File: config.mk
export PLATFORM = ihp-sg13g2
export DESIGN_NAME = fifo_wr_ctrl
export DESIGN_NICKNAME = d
export VERILOG_FILES = /design/src/rtl/fifo_pkg.sv /design/src/rtl/fifo_wr_ctrl_gray2bin.sv /design/src/rtl/fifo_wr_ctrl.sv
export SDC_FILE = /design/constraint.sdc
export NUM_CORES = 1
export LEC_CHECK = 0
export BUFFER_PORTS_ARGS = -buffer_cell sg13g2_buf_4
export CAP_MARGIN = 5
export CORE_AREA = 20 20 83 86
export CTS_CLUSTER_DIAMETER = 40
export CTS_CLUSTER_SIZE = 4
export DETAILED_ROUTE_END_ITERATION = 7
export DIE_AREA = 0 0 103 106
export PLACE_DENSITY = 0.75
export SLEW_MARGIN = 20
export SYNTH_ARGS = -nofsm -noshare
export SYNTH_HDL_FRONTEND = slang
export SYNTH_SLANG_ARGS = --single-unit
File: constraint.sdc
create_clock -name wclk -period 1.8 [get_ports wclk]
set_input_delay 0.36 -clock wclk [delete_from_list [all_inputs] [get_ports wclk]]
set_output_delay 0.36 -clock wclk [all_outputs]
set_load 0.1 [all_outputs]
File: src/rtl/fifo_pkg.sv
// -----------------------------------------------------------------------------
// fifo_pkg
// Shared helpers for the asynchronous FIFO write- and read-side controllers.
//
// Contents:
//   log2()        - ceiling log2, used to derive pointer widths from DEPTH
//   bin_to_gray() - binary to reflected Gray code (up to 32 bits)
//   gray_to_bin() - reflected Gray code to binary (up to 32 bits)
//   wr_flags_t    - registered status flags of the write side
//
// Callers zero-extend their operands to 32 bits and cast the result back to
// their own width. Zero upper bits do not disturb the lower bits of either
// conversion, so one fixed-width implementation serves every pointer width.
// -----------------------------------------------------------------------------
package fifo_pkg;

    localparam int FN_W = 32;

    typedef struct packed {
        logic full;
        logic almost_full;
    } wr_flags_t;

    function automatic int log2(input int value);
        int r;
        r = 0;
        for (int i = 0; i < 31; i++) begin
            if ((1 << i) < value) begin
                r = i + 1;
            end
        end
        return r;
    endfunction

    function automatic logic [FN_W-1:0] bin_to_gray(input logic [FN_W-1:0] bin);
        return bin ^ (bin >> 1);
    endfunction

    function automatic logic [FN_W-1:0] gray_to_bin(input logic [FN_W-1:0] gray);
        logic [FN_W-1:0] bin;
        bin[FN_W-1] = gray[FN_W-1];
        for (int i = FN_W - 2; i >= 0; i--) begin
            bin[i] = bin[i+1] ^ gray[i];
        end
        return bin;
    endfunction

endpackage

File: src/rtl/fifo_wr_ctrl_gray2bin.sv
// -----------------------------------------------------------------------------
// gray2bin
// Purely combinational Gray-to-binary converter.
//
// Parameters:
//   W    - pointer width (at most 32)
// Ports:
//   gray - input,  W bits: Gray-coded value
//   bin  - output, W bits: binary equivalent
// -----------------------------------------------------------------------------
module gray2bin
    import fifo_pkg::*;
#(
    parameter int W = 4
) (
    input  logic [W-1:0] gray,
    output logic [W-1:0] bin
);

    assign bin = W'(gray_to_bin(FN_W'(gray)));

endmodule

File: src/rtl/fifo_wr_ctrl.sv
// -----------------------------------------------------------------------------
// fifo_wr_ctrl
// Write-side controller of an asynchronous FIFO. Keeps the binary and Gray
// write pointers, generates the memory write strobe/address and derives the
// full, almost-full and occupancy flags against the read pointer that has
// already been synchronised into wclk.
//
// Parameters:
//   DEPTH        - number of FIFO entries (power of two, >= 4)
//   AFULL_TH     - occupancy at or above which walmost_full asserts (1..DEPTH)
// Ports:
//   wclk         - in : write clock, rising edge
//   wrst         - in : asynchronous reset, active-low
//   winc         - in : write request
//   rptr         - in : AW+1 bits, Gray read pointer synchronised to wclk
//   wen          - out: memory write strobe (winc & ~wfull)
//   waddr        - out: AW bits, memory write address
//   wptr         - out: AW+1 bits, registered Gray write pointer
//   wfull        - out: registered full flag
//   walmost_full - out: registered almost-full flag
//   wlevel       - out: AW+1 bits, registered occupancy (0..DEPTH)
//   wovf         - out: sticky overflow flag
//
// Build option:
//   FIFO_WR_OVF_EN - when defined, wovf is a sticky flop set by a write
//                    attempted while full; otherwise wovf is constant 0.
// -----------------------------------------------------------------------------
module fifo_wr_ctrl
    import fifo_pkg::*;
#(
    parameter  int DEPTH    = 8,
    parameter  int AFULL_TH = DEPTH - 2,
    localparam int AW       = log2(DEPTH)
) (
    input  logic          wclk,
    input  logic          wrst,
    input  logic          winc,
    input  logic [AW:0]   rptr,
    output logic          wen,
    output logic [AW-1:0] waddr,
    output logic [AW:0]   wptr,
    output logic          wfull,
    output logic          walmost_full,
    output logic [AW:0]   wlevel,
    output logic          wovf
);

    localparam int        PW    = AW + 1;
    localparam logic [AW:0] AF_TH = PW'(AFULL_TH);

    logic [AW:0] wbin;
    logic [AW:0] wbin_next;
    logic [AW:0] wgray_next;
    logic [AW:0] rbin;
    logic [AW:0] full_cmp;
    logic [AW:0] level_next;
    logic        accept;
    wr_flags_t   flags;
    wr_flags_t   flags_next;

    gray2bin #(
        .W (PW)
    ) u_rptr_g2b (
        .gray (rptr),
        .bin  (rbin)
    );

    assign accept     = winc & ~wfull;
    assign wen        = accept;
    assign waddr      = wbin[AW-1:0];

    assign wbin_next  = wbin + PW'(accept);
    assign wgray_next = PW'(bin_to_gray(FN_W'(wbin_next)));

    // The writer is exactly one lap (DEPTH entries) ahead of the reader when
    // the two top Gray bits differ and the remainder matches.
    assign full_cmp   = {~rptr[AW], ~rptr[AW-1], rptr[AW-2:0]};
    assign level_next = wbin_next - rbin;

    always_comb begin
        flags_next             = '0;
        flags_next.full        = (wgray_next == full_cmp);
        flags_next.almost_full = (level_next >= AF_TH);
    end

    always_ff @(posedge wclk or negedge wrst) begin
        if (!wrst) begin
            wbin   <= '0;
            wptr   <= '0;
            wlevel <= '0;
            flags  <= '0;
        end else begin
            wbin   <= wbin_next;
            wptr   <= wgray_next;
            wlevel <= level_next;
            flags  <= flags_next;
        end
    end

    assign wfull        = flags.full;
    assign walmost_full = flags.almost_full;

`ifdef FIFO_WR_OVF_EN
    logic ovf;

    // Sticky: only reset clears it.
    always_ff @(posedge wclk or negedge wrst) begin
        if (!wrst) begin
            ovf <= 1'b0;
        end else if (winc && wfull) begin
            ovf <= 1'b1;
        end
    end

    assign wovf = ovf;
`else
    assign wovf = 1'b0;
`endif

endmodule
File: ihp-sg13g2_excerpts/config.mk
# Excerpt of ihp-sg13g2/config.mk
# A value set with ?= is a default, which the design's own settings replace.
export DONT_USE_CELLS += \
sg13g2_lgcp_1 \
sg13g2_sighold \
sg13g2_slgcp_1 \
sg13g2_dfrbp_2
export MIN_ROUTING_LAYER    ?= Metal2
export MAX_ROUTING_LAYER    ?= Metal5
File: ihp-sg13g2_excerpts/tech.lef
# Excerpt of ihp-sg13g2/lef/sg13g2_tech.lef
LAYER Metal2
  TYPE ROUTING ;
  DIRECTION VERTICAL ;
  PITCH 0.48 ;
  WIDTH 0.20 ;
END Metal2
LAYER Metal3
  TYPE ROUTING ;
  DIRECTION HORIZONTAL ;
  PITCH 0.42 ;
  WIDTH 0.20 ;
END Metal3
LAYER Metal4
  TYPE ROUTING ;
  DIRECTION VERTICAL ;
  PITCH 0.48 ;
  WIDTH 0.20 ;
END Metal4
LAYER Metal5
  TYPE ROUTING ;
  DIRECTION HORIZONTAL ;
  PITCH 0.42 ;
  WIDTH 0.20 ;
END Metal5
# Excerpt of ihp-sg13g2/lef/sg13g2_stdcell.lef
SITE CoreSite
  CLASS CORE ;
  SIZE 0.48 BY 3.78 ;
END CoreSite
File: ihp-sg13g2_excerpts/setRC.tcl
# Excerpt of ihp-sg13g2/setRC.tcl
# kohm/um and pF/um, for estimates until the routed wires are extracted.
set_layer_rc -layer Metal2 -resistance 2.53519E-03 -capacitance 1.69121E-04
set_layer_rc -layer Metal3 -resistance 1.54329E-03 -capacitance 1.82832E-04
set_layer_rc -layer Metal4 -resistance 6.31424E-04 -capacitance 1.66454E-04
set_layer_rc -layer Metal5 -resistance 6.84051E-04 -capacitance 8.57431E-05
set_wire_rc -signal -resistance 2.07259E-03 -capacitance 1.73072E-04
set_wire_rc -clock -resistance 2.48603E-03 -capacitance 1.44812E-04
File: ihp-sg13g2_excerpts/cells.lib
/* Parts of the Liberty data used for synthesis and timing (excerpt, values as in the source). It
   holds, for a selection of cell families, the type with the most instances after synthesis. Some
   cells of the worst setup path after layout are included. Some of that path's arcs have their
   delay table, in full. Further tables are examples, with their first few index points only. Other
   cells, attributes and tables are omitted. */
/* ihp-sg13g2/lib/sg13g2_stdcell_typ_1p20V_25C.lib */
library (sg13g2_stdcell_typ_1p20V_25C) {
  delay_model : table_lookup;
  capacitive_load_unit (1,pf);
  leakage_power_unit : "1pW";
  time_unit : "1ns";
  voltage_unit : "1V";
  input_threshold_pct_fall : 50;
  input_threshold_pct_rise : 50;
  nom_temperature : 25;
  nom_voltage : 1.2;
  output_threshold_pct_fall : 50;
  output_threshold_pct_rise : 50;
  slew_lower_threshold_pct_fall : 20;
  slew_lower_threshold_pct_rise : 20;
  slew_upper_threshold_pct_fall : 80;
  slew_upper_threshold_pct_rise : 80;
  operating_conditions (sg13g2_stdcell_typ_1p20V_25C) {
    process : 1;
    temperature : 25;
    voltage : 1.2;
  }
  power_lut_template (POWER_7x7ds1) {
    variable_1 : input_transition_time;
    variable_2 : total_output_net_capacitance;
  }
  lu_table_template (TIMING_DELAY_7x7ds1) {
    variable_1 : input_net_transition;
    variable_2 : total_output_net_capacitance;
  }
  power_lut_template (passive_POWER_7x1ds1) {
    variable_1 : input_transition_time;
  }
  cell (sg13g2_dfrbpq_1) {
    area : 48.9888;
    cell_leakage_power : 510.516;
    pin (Q) {
      direction : "output";
      function : "IQ";
      max_capacitance : 0.3;
    }
    pin (CLK) {
      direction : "input";
      capacitance : 0.00276968;
      internal_power () {
        rise_power (passive_POWER_7x1ds1) {
          index_1 ("0.0186, 0.0966, 0.174");
          values ( \
            "0.0110468, 0.0106605, 0.0106869" \
          );
        }
      }
    }
    pin (D) {
      direction : "input";
      capacitance : 0.00141962;
    }
    pin (RESET_B) {
      direction : "input";
      capacitance : 0.00508666;
    }
    ff (IQ,IQN) {
      clear : "RESET_B'";
      clocked_on : "CLK";
      next_state : "D";
    }
  }
  cell (sg13g2_inv_1) {
    area : 5.4432;
    cell_leakage_power : 63.0032;
    pin (Y) {
      direction : "output";
      function : "!(A)";
      max_capacitance : 0.3;
    }
    pin (A) {
      direction : "input";
      capacitance : 0.00286745;
    }
  }
  cell (sg13g2_nor2_1) {
    area : 7.2576;
    cell_leakage_power : 82.9235;
    pin (Y) {
      direction : "output";
      function : "!(A+B)";
      max_capacitance : 0.3;
    }
    pin (A) {
      direction : "input";
      capacitance : 0.00304068;
    }
    pin (B) {
      direction : "input";
      capacitance : 0.00291906;
    }
  }
  cell (sg13g2_nor2b_2) {
    area : 12.7008;
    pin (Y) {
      direction : "output";
      function : "!(A+!B_N)";
      max_capacitance : 0.6;
      timing () {
        related_pin : "B_N";
        timing_sense : positive_unate;
        timing_type : combinational;
        cell_rise (TIMING_DELAY_7x7ds1) {
          index_1 ("0.0186, 0.0966, 0.174, 0.3294, 0.6408, 1.263, 2.5074");
          index_2 ("0.001, 0.0468, 0.078, 0.1296, 0.216, 0.36, 0.6");
          values ( \
            "0.0785573, 0.213982, 0.30378, 0.452294, 0.700361, 1.11411, 1.80351", \
            "0.116584, 0.252127, 0.34221, 0.490906, 0.739416, 1.15316, 1.84362", \
            "0.14183, 0.278166, 0.368214, 0.51686, 0.765546, 1.17908, 1.86885", \
            "0.178896, 0.316831, 0.406917, 0.555457, 0.803968, 1.21797, 1.90772", \
            "0.230183, 0.372619, 0.462722, 0.611102, 0.859727, 1.27363, 1.96328", \
            "0.299348, 0.451771, 0.541562, 0.690273, 0.938432, 1.35275, 2.04218", \
            "0.39223, 0.563752, 0.653312, 0.801278, 1.05065, 1.46385, 2.15312" \
          );
        }
      }
    }
    pin (A) {
      direction : "input";
      capacitance : 0.00567165;
    }
    pin (B_N) {
      direction : "input";
      capacitance : 0.00268047;
    }
  }
  cell (sg13g2_or2_2) {
    area : 10.8864;
    pin (X) {
      direction : "output";
      function : "(A+B)";
      max_capacitance : 0.6;
      timing () {
        related_pin : "A";
        timing_sense : positive_unate;
        timing_type : combinational;
        cell_fall (TIMING_DELAY_7x7ds1) {
          index_1 ("0.0186, 0.0966, 0.174, 0.3294, 0.6408, 1.263, 2.5074");
          index_2 ("0.001, 0.0468, 0.078, 0.1296, 0.216, 0.36, 0.6");
          values ( \
            "0.120569, 0.199018, 0.236608, 0.295678, 0.392412, 0.552065, 0.817967", \
            "0.151225, 0.230196, 0.268125, 0.327146, 0.423749, 0.583564, 0.849459", \
            "0.174911, 0.254961, 0.293035, 0.352274, 0.448916, 0.608921, 0.875103", \
            "0.212216, 0.295897, 0.334406, 0.393909, 0.490658, 0.650561, 0.916336", \
            "0.266902, 0.357146, 0.396738, 0.457039, 0.553795, 0.713829, 0.97956", \
            "0.340435, 0.4432, 0.485506, 0.547161, 0.643461, 0.802925, 1.06844", \
            "0.437949, 0.558947, 0.605648, 0.670843, 0.770231, 0.931074, 1.19526" \
          );
        }
      }
    }
    pin (A) {
      direction : "input";
      capacitance : 0.00245609;
    }
    pin (B) {
      direction : "input";
      capacitance : 0.00228363;
    }
  }
  cell (sg13g2_xnor2_1) {
    area : 14.5152;
    cell_leakage_power : 194.767;
    pin (Y) {
      direction : "output";
      function : "!(A^B)";
      max_capacitance : 0.3;
      internal_power () {
        related_pin : "B";
        rise_power (POWER_7x7ds1) {
          index_1 ("0.0186, 0.0966");
          index_2 ("0.001, 0.0234, 0.039");
          values ( \
            "0.00795466, 0.0079216, 0.00774113", \
            "0.00761747, 0.00777512, 0.00773681" \
          );
        }
      }
    }
    pin (A) {
      direction : "input";
      capacitance : 0.00562179;
    }
    pin (B) {
      direction : "input";
      capacitance : 0.00508831;
    }
  }
}
# Word-level counts from Yosys, hierarchy flattened
# Cells that the tools add are included.
dict set report classes {
  n_eq_ne 1
  magnitude_cmp 1
  bitwise 8
  add_sub_neg 2
}
# op n
set op_table {}
lappend op_table {{adder 4 x 1 -> 4 bit} 1}
lappend op_table {{== test 4 bit} 1}
lappend op_table {{>= comparator 4 x 3 -> 1 bit (second input constant)} 1}
lappend op_table {{subtractor 4 bit} 1}
lappend op_table {{XOR 4 x 3 -> 4 bit} 1}
lappend op_table {{inverter 1 bit} 3}
lappend op_table {{XOR 1 bit} 3}
lappend op_table {{bitwise AND 1 bit} 1}
dict set report totals {
  ff_bits 14
  output_inout_bits 15
  inputBits 7
  word_cells 17
}

# Logic depth before layout (Yosys ltp)
dict set report depth {
  ltp_word 5
  mapped_depth 9
  ltp_nobuf 7
}

# Hierarchy
# From an unflattened synthesis, not the netlist that was laid out.
dict set report hier_totals {
  hier_cells 83
  hier_area_um2 1400.7
}
# mod area_per_inst_um2 instances cells_each seq_area_each_um2
set modules_own_cells {}
lappend modules_own_cells {fifo_wr_ctrl 1335.4 1 78 636.9}
lappend modules_own_cells {gray2bin 65.3 1 5 0.0}

# Worst setup path before layout
# No wires, ideal clock.
dict set report synth_timing {
  kind {flip-flop to flip-flop}
  from {reg flags, in the netlist wfull}
  to {reg flags, in the netlist walmost_full}
  slack_ns 0.029
  synth_period_minus_slack_ns 1.771
  required_ns 1.677
  stages_incl_launch_ff 10
  arrival_ns 1.647
  setup_time_ns 0.123
  n_path_buf 2
  cell_sequence {dfrbpq_1 > nor2b_2 > buf_8 > and3_1 > buf_8 > xnor2_1 > xnor2_1 > nor2b_1 > a21oi_1 > mux4_1}
}
# element line_no
set synth_lines {}
lappend synth_lines {{from (decl)} fifo_wr_ctrl.sv:58} ;# wr_flags_t flags;
lappend synth_lines {{from (signal assigned)} fifo_wr_ctrl.sv:96} ;# flags <= flags_next;

# The excerpt's cells in the synthesized netlist
# lib_cell n area_um2
set synth_cell_usage {}
lappend synth_cell_usage {xnor2_1 14 203.2}
lappend synth_cell_usage {dfrbpq_1 13 636.9}
lappend synth_cell_usage {nor2_1 8 58.1}
lappend synth_cell_usage {inv_1 7 38.1}
lappend synth_cell_usage {or2_2 2 21.8}
lappend synth_cell_usage {nor2b_2 1 12.7}
lappend synth_cell_usage {{other types (20)} 52 656.8}
lappend synth_cell_usage {{all cells} 97 1627.5}

# Worst setup path after layout, arc by arc
# Extracted parasitics: loads include the wires, and delays are computed at the effective capacitance, not at the whole load.
dict set report layout_path_start {
  kind {input port to flip-flop}
  port_arrival_ns 0.3600
}
# lib_cell pins edge_in_out wire_delay_in_ns input_transition_ns output_load_pF arc_delay_ns
set layout_path_arcs {}
lappend layout_path_arcs {buf_4 {A -> X} {rise -> rise} 0.0000 0.0001 0.0043 0.0636}
lappend layout_path_arcs {nor2b_2 {B_N -> Y} {rise -> rise} 0.0000 0.0214 0.0380 0.1888}
lappend layout_path_arcs {buf_1 {A -> X} {rise -> rise} 0.0007 0.1715 0.0110 0.1329}
lappend layout_path_arcs {and2_1 {B -> X} {rise -> rise} 0.0001 0.0567 0.0047 0.0974}
lappend layout_path_arcs {o21ai_1 {A2 -> Y} {rise -> fall} 0.0000 0.0328 0.0030 0.0522}
lappend layout_path_arcs {and3_1 {A -> X} {fall -> fall} 0.0000 0.0496 0.0365 0.1608}
lappend layout_path_arcs {or2_2 {A -> X} {fall -> fall} 0.0005 0.1196 0.0166 0.1851}
lappend layout_path_arcs {a221oi_1 {B1 -> Y} {fall -> rise} 0.0002 0.0522 0.0043 0.1366}
lappend layout_path_arcs {mux4_1 {A3 -> X} {rise -> rise} 0.0000 0.1222 0.0022 0.1876}
dict set report layout_path_end {
  arrival_ns 1.5665
  required_ns 1.8526
  slack_ns 0.2860
}

==> summary.md <==
| Metric | Value |
|---|---|
| Remaining routing DRC violations | `0` |
| Largest net degree at the start of global routing | `9` |
| Number of buffers added for setup after CTS | `0` |
| Top cell type's share of synthesized area | `0.391` |
| DRT iter0 DRCs | `26` |
| DR vias | `~670` |
| Area contributors post-synth | `dfrbpq_1, xnor2_1, buf_8` |
| Post-route ant nets | `0` |
| Worst slew pin tran | `0.217 ns` |
| Max-cap violations | `0` |
| Post-Syn Instances | `between 90 and 100` |
| CP cell instances | `buf_4 > nor2b_2 > buf_1 > and2_1 > o21ai_1 > and3_1 > or2_2 > a221oi_1 > mux4_1` |
| Min Hold Slack | `around 0.37 ns` |
| Commonest cells after routing, fill and taps aside | `buf_4, xnor2_1, dfrbpq_1` |
| Req. time, crit path | `1.85 ns` |
| Final setup violation count | `0` |
| Number of CTS-inserted buffers | `3` |
| Clock Tree Root | `buf_2` |
| Pleak | `about 130 nW` |
| Metal2 WL | `approximately 1400 um` |
| Total Wirelength | `between 2000 and 3000 um` |
| WS Path Type | `primary input to register` |
| Finished Cell Area | `1890 um^2` |
| Netlist cell types | `26` |
| CP top delay family | `simple AND/OR/NAND/NOR gates` |
| Total track usage | `0.0347` |
| Die area | `10900 um^2` |
| Die height | `between 100 and 150 um` |
| WL Metal4 | `0 um` |
| Min-delay worst type | `register to register` |
| I/O pin total | `22` |
| RSZ-0062 raised after global routing | `false` |
| Die Span X | `103 um` |
| CP arrival | `around 1.6 ns` |
| Buf/Inv on CP | `2` |
| Drt via density | `between 5 and 6` |
| Hold Buf Count CTS | `0` |
| Status | `finished, final reports clean` |
| Area Growth Syn to Fin | `16.3%` |
| F_max | `approximately 0.66 GHz` |
| Clock sinks | `13` |
| CTS tree | `built` |
| Max incr delay on CP | `around 0.19 ns` |
| Final worst path period share | `0.841` |
| Share of cells above drive strength 1 | `0.220` |
| Drt wl/cell | `about 21 um` |
| Syn avg cell area | `between 15 and 20 um^2` |
| Seq/Total Area, Yosys | `0.391` |
| DR WL Metal3 | `about 1200 um` |
| Max-fanout violation count | `0` |
| Initial Utilization | `0.431` |
| Layout Nets | `~130` |
| Skew-Pair Late Insertion Delay | `0.16 ns` |
| Cell Area, Placed | `approximately 1900 um^2` |
| Clk buf depth | `2` |
| Largest area contributor in the netlist | `dfrbpq_1` |
| RD Place Congestion | `0.490` |
| Row cnt | `16` |
| Slowest-stage cell, CP | `nor2b_2` |
| Final max-slew violation count | `0` |
| Overflow after GRT | `0` |
| Core area | `3770 um^2` |
| Synthesized area | `1630 um^2` |
| DRT Pass-1 Iters | `4` |
| Commonest non-fill, non-tap cell in the layout | `buf_4` |
| Post-synthesis register bit count | `13` |
| H-tree Lvls | `1` |
| Final min period | `between 1.5 and 2 ns` |
| Endpoints failing hold | `0` |
| Setup TNS | `0 ns` |
| Antenna diodes | `0` |
| Worst vdd ir | `about 0.0092 V` |
| Vias in the first global route | `a little under 700` |
| N_taps | `0` |
| Post-CTS Resized | `0` |
| Mapped Nets | `~100` |
| First-pass GRT wire length | `approximately 4200 um` |
| Clock-pin slew on the worst setup and hold paths | `~0.060 ns` |
| Post-DP HPWL | `2180 um` |
| CP max FO | `8` |
| Initial antenna violation count | `0` |
| CP endpoint kind | `register` |
| Clock skew | `approximately 0.00040 ns` |
| Slew headroom | `0.913` |
| Power Density | `between 1000 and 1500 nW/um^2` |
| I/O Buffers | `20` |
| Yosys warnings | `1` |
| Startpoint Class | `primary input` |
## through the flow
stage	worst slack [ns]	std cells	power, mW	util
2_1_floorplan	0.0291	97	1.79	-
3_5_place_dp	0.102	119	2.05	0.493
3_3_place_gp	0.125	119	2.03	0.493
4_1_cts	0.285	123	2.14	0.501
6_report	0.286	123	2.11	0.501
5_1_grt	0.195	123	2.23	0.501
## cell families after synthesis
kind of cell	synth area share
mux	0.0580
flops	0.391
other cells	0.00446
xor+xnor	0.178
simple gates	0.187
compound gates	0.0858
buf+inv	0.0948
## Yosys cell counts, drive strengths merged
cell type / number
a221oi: 4
mux4: 1
xor2: 6
dfrbpq: 13
tielo: 1
xnor2: 14
o21ai: 6
and2: 3
mux2: 3
nand2b: 2
nor3: 2
a21oi: 3
and3: 4
nand2: 3
or2: 3
inv: 7
nand3: 2
nor2b: 5
buf: 6
nor2: 8
nand3b: 1
## power by group
group	total, mW	switching [mW]	internal (mW)
Clock	0.0868	0.0516	0.0350
Combinational	1.34	0.863	0.475
Sequential	0.690	0.0735	0.616
Total	2.11	0.988	1.13
## registers in the layout, summed over array words and instances, names as in the netlist
| register | flops |
|---|---|
| wbin | 4 |
| wfull | 1 |
| wlevel | 4 |
| walmost_full | 1 |
| wptr | 3 |
## per-layer routing
layer | GRT usage | up-vias | part of all wire
Metal1 | - | 382 | -
Metal5 | 0 | - | 0
Metal2 | 0.0906 | 292 | 0.53
Metal3 | 0.0537 | 0 | 0.47
Metal4 | 0 | 0 | 0
## path summary, 6_finish.rpt
| check | slack [ns] | start | end | depth (start not counted) |
|---|---|---|---|---|
| worst min-delay path | 0.37 | wbin[3]$_DFF_PN0_ | wptr[2]$_DFF_PN0_ | 1 |
| worst max-delay path | 0.29 | winc | walmost_full$_DFF_PN0_ | 9 |
| worst min register to register | 0.37 | wbin[3]$_DFF_PN0_ | wptr[2]$_DFF_PN0_ | 1 |
| worst max register to register | 0.38 | wfull$_DFF_PN0_ | walmost_full$_DFF_PN0_ | 8 |
| min in group asynchronous | 0.39 | wrst | wfull$_DFF_PN0_ | 1 |
| max in group asynchronous | 1.14 | wrst | walmost_full$_DFF_PN0_ | 2 |
## final cells by class
| type | instances | area [um^2] |
|---|---|---|
| Fill cell | 221 | 1880 |
| Multi-Input combinational cell | 70 | 829 |
| Sequential cell | 13 | 637 |
| Timing Repair Buffer | 28 | 348 |
| Inverter | 7 | 38.1 |
| Clock buffer | 3 | 27.2 |
| Tie cell | 1 | 7.26 |
| Clock inverter | 1 | 5.44 |
## worst register-to-register path, stage delays in order, from the launching register on
cell and delay, ns:
dfrbpq_1 0.20, nor2b_2 0.15, buf_1 0.13, and2_1 0.10, o21ai_1 0.05, and3_1 0.16, or2_2 0.19, a221oi_1 0.14
mux4_1 0.19
(Power assumes the default switching activity.)
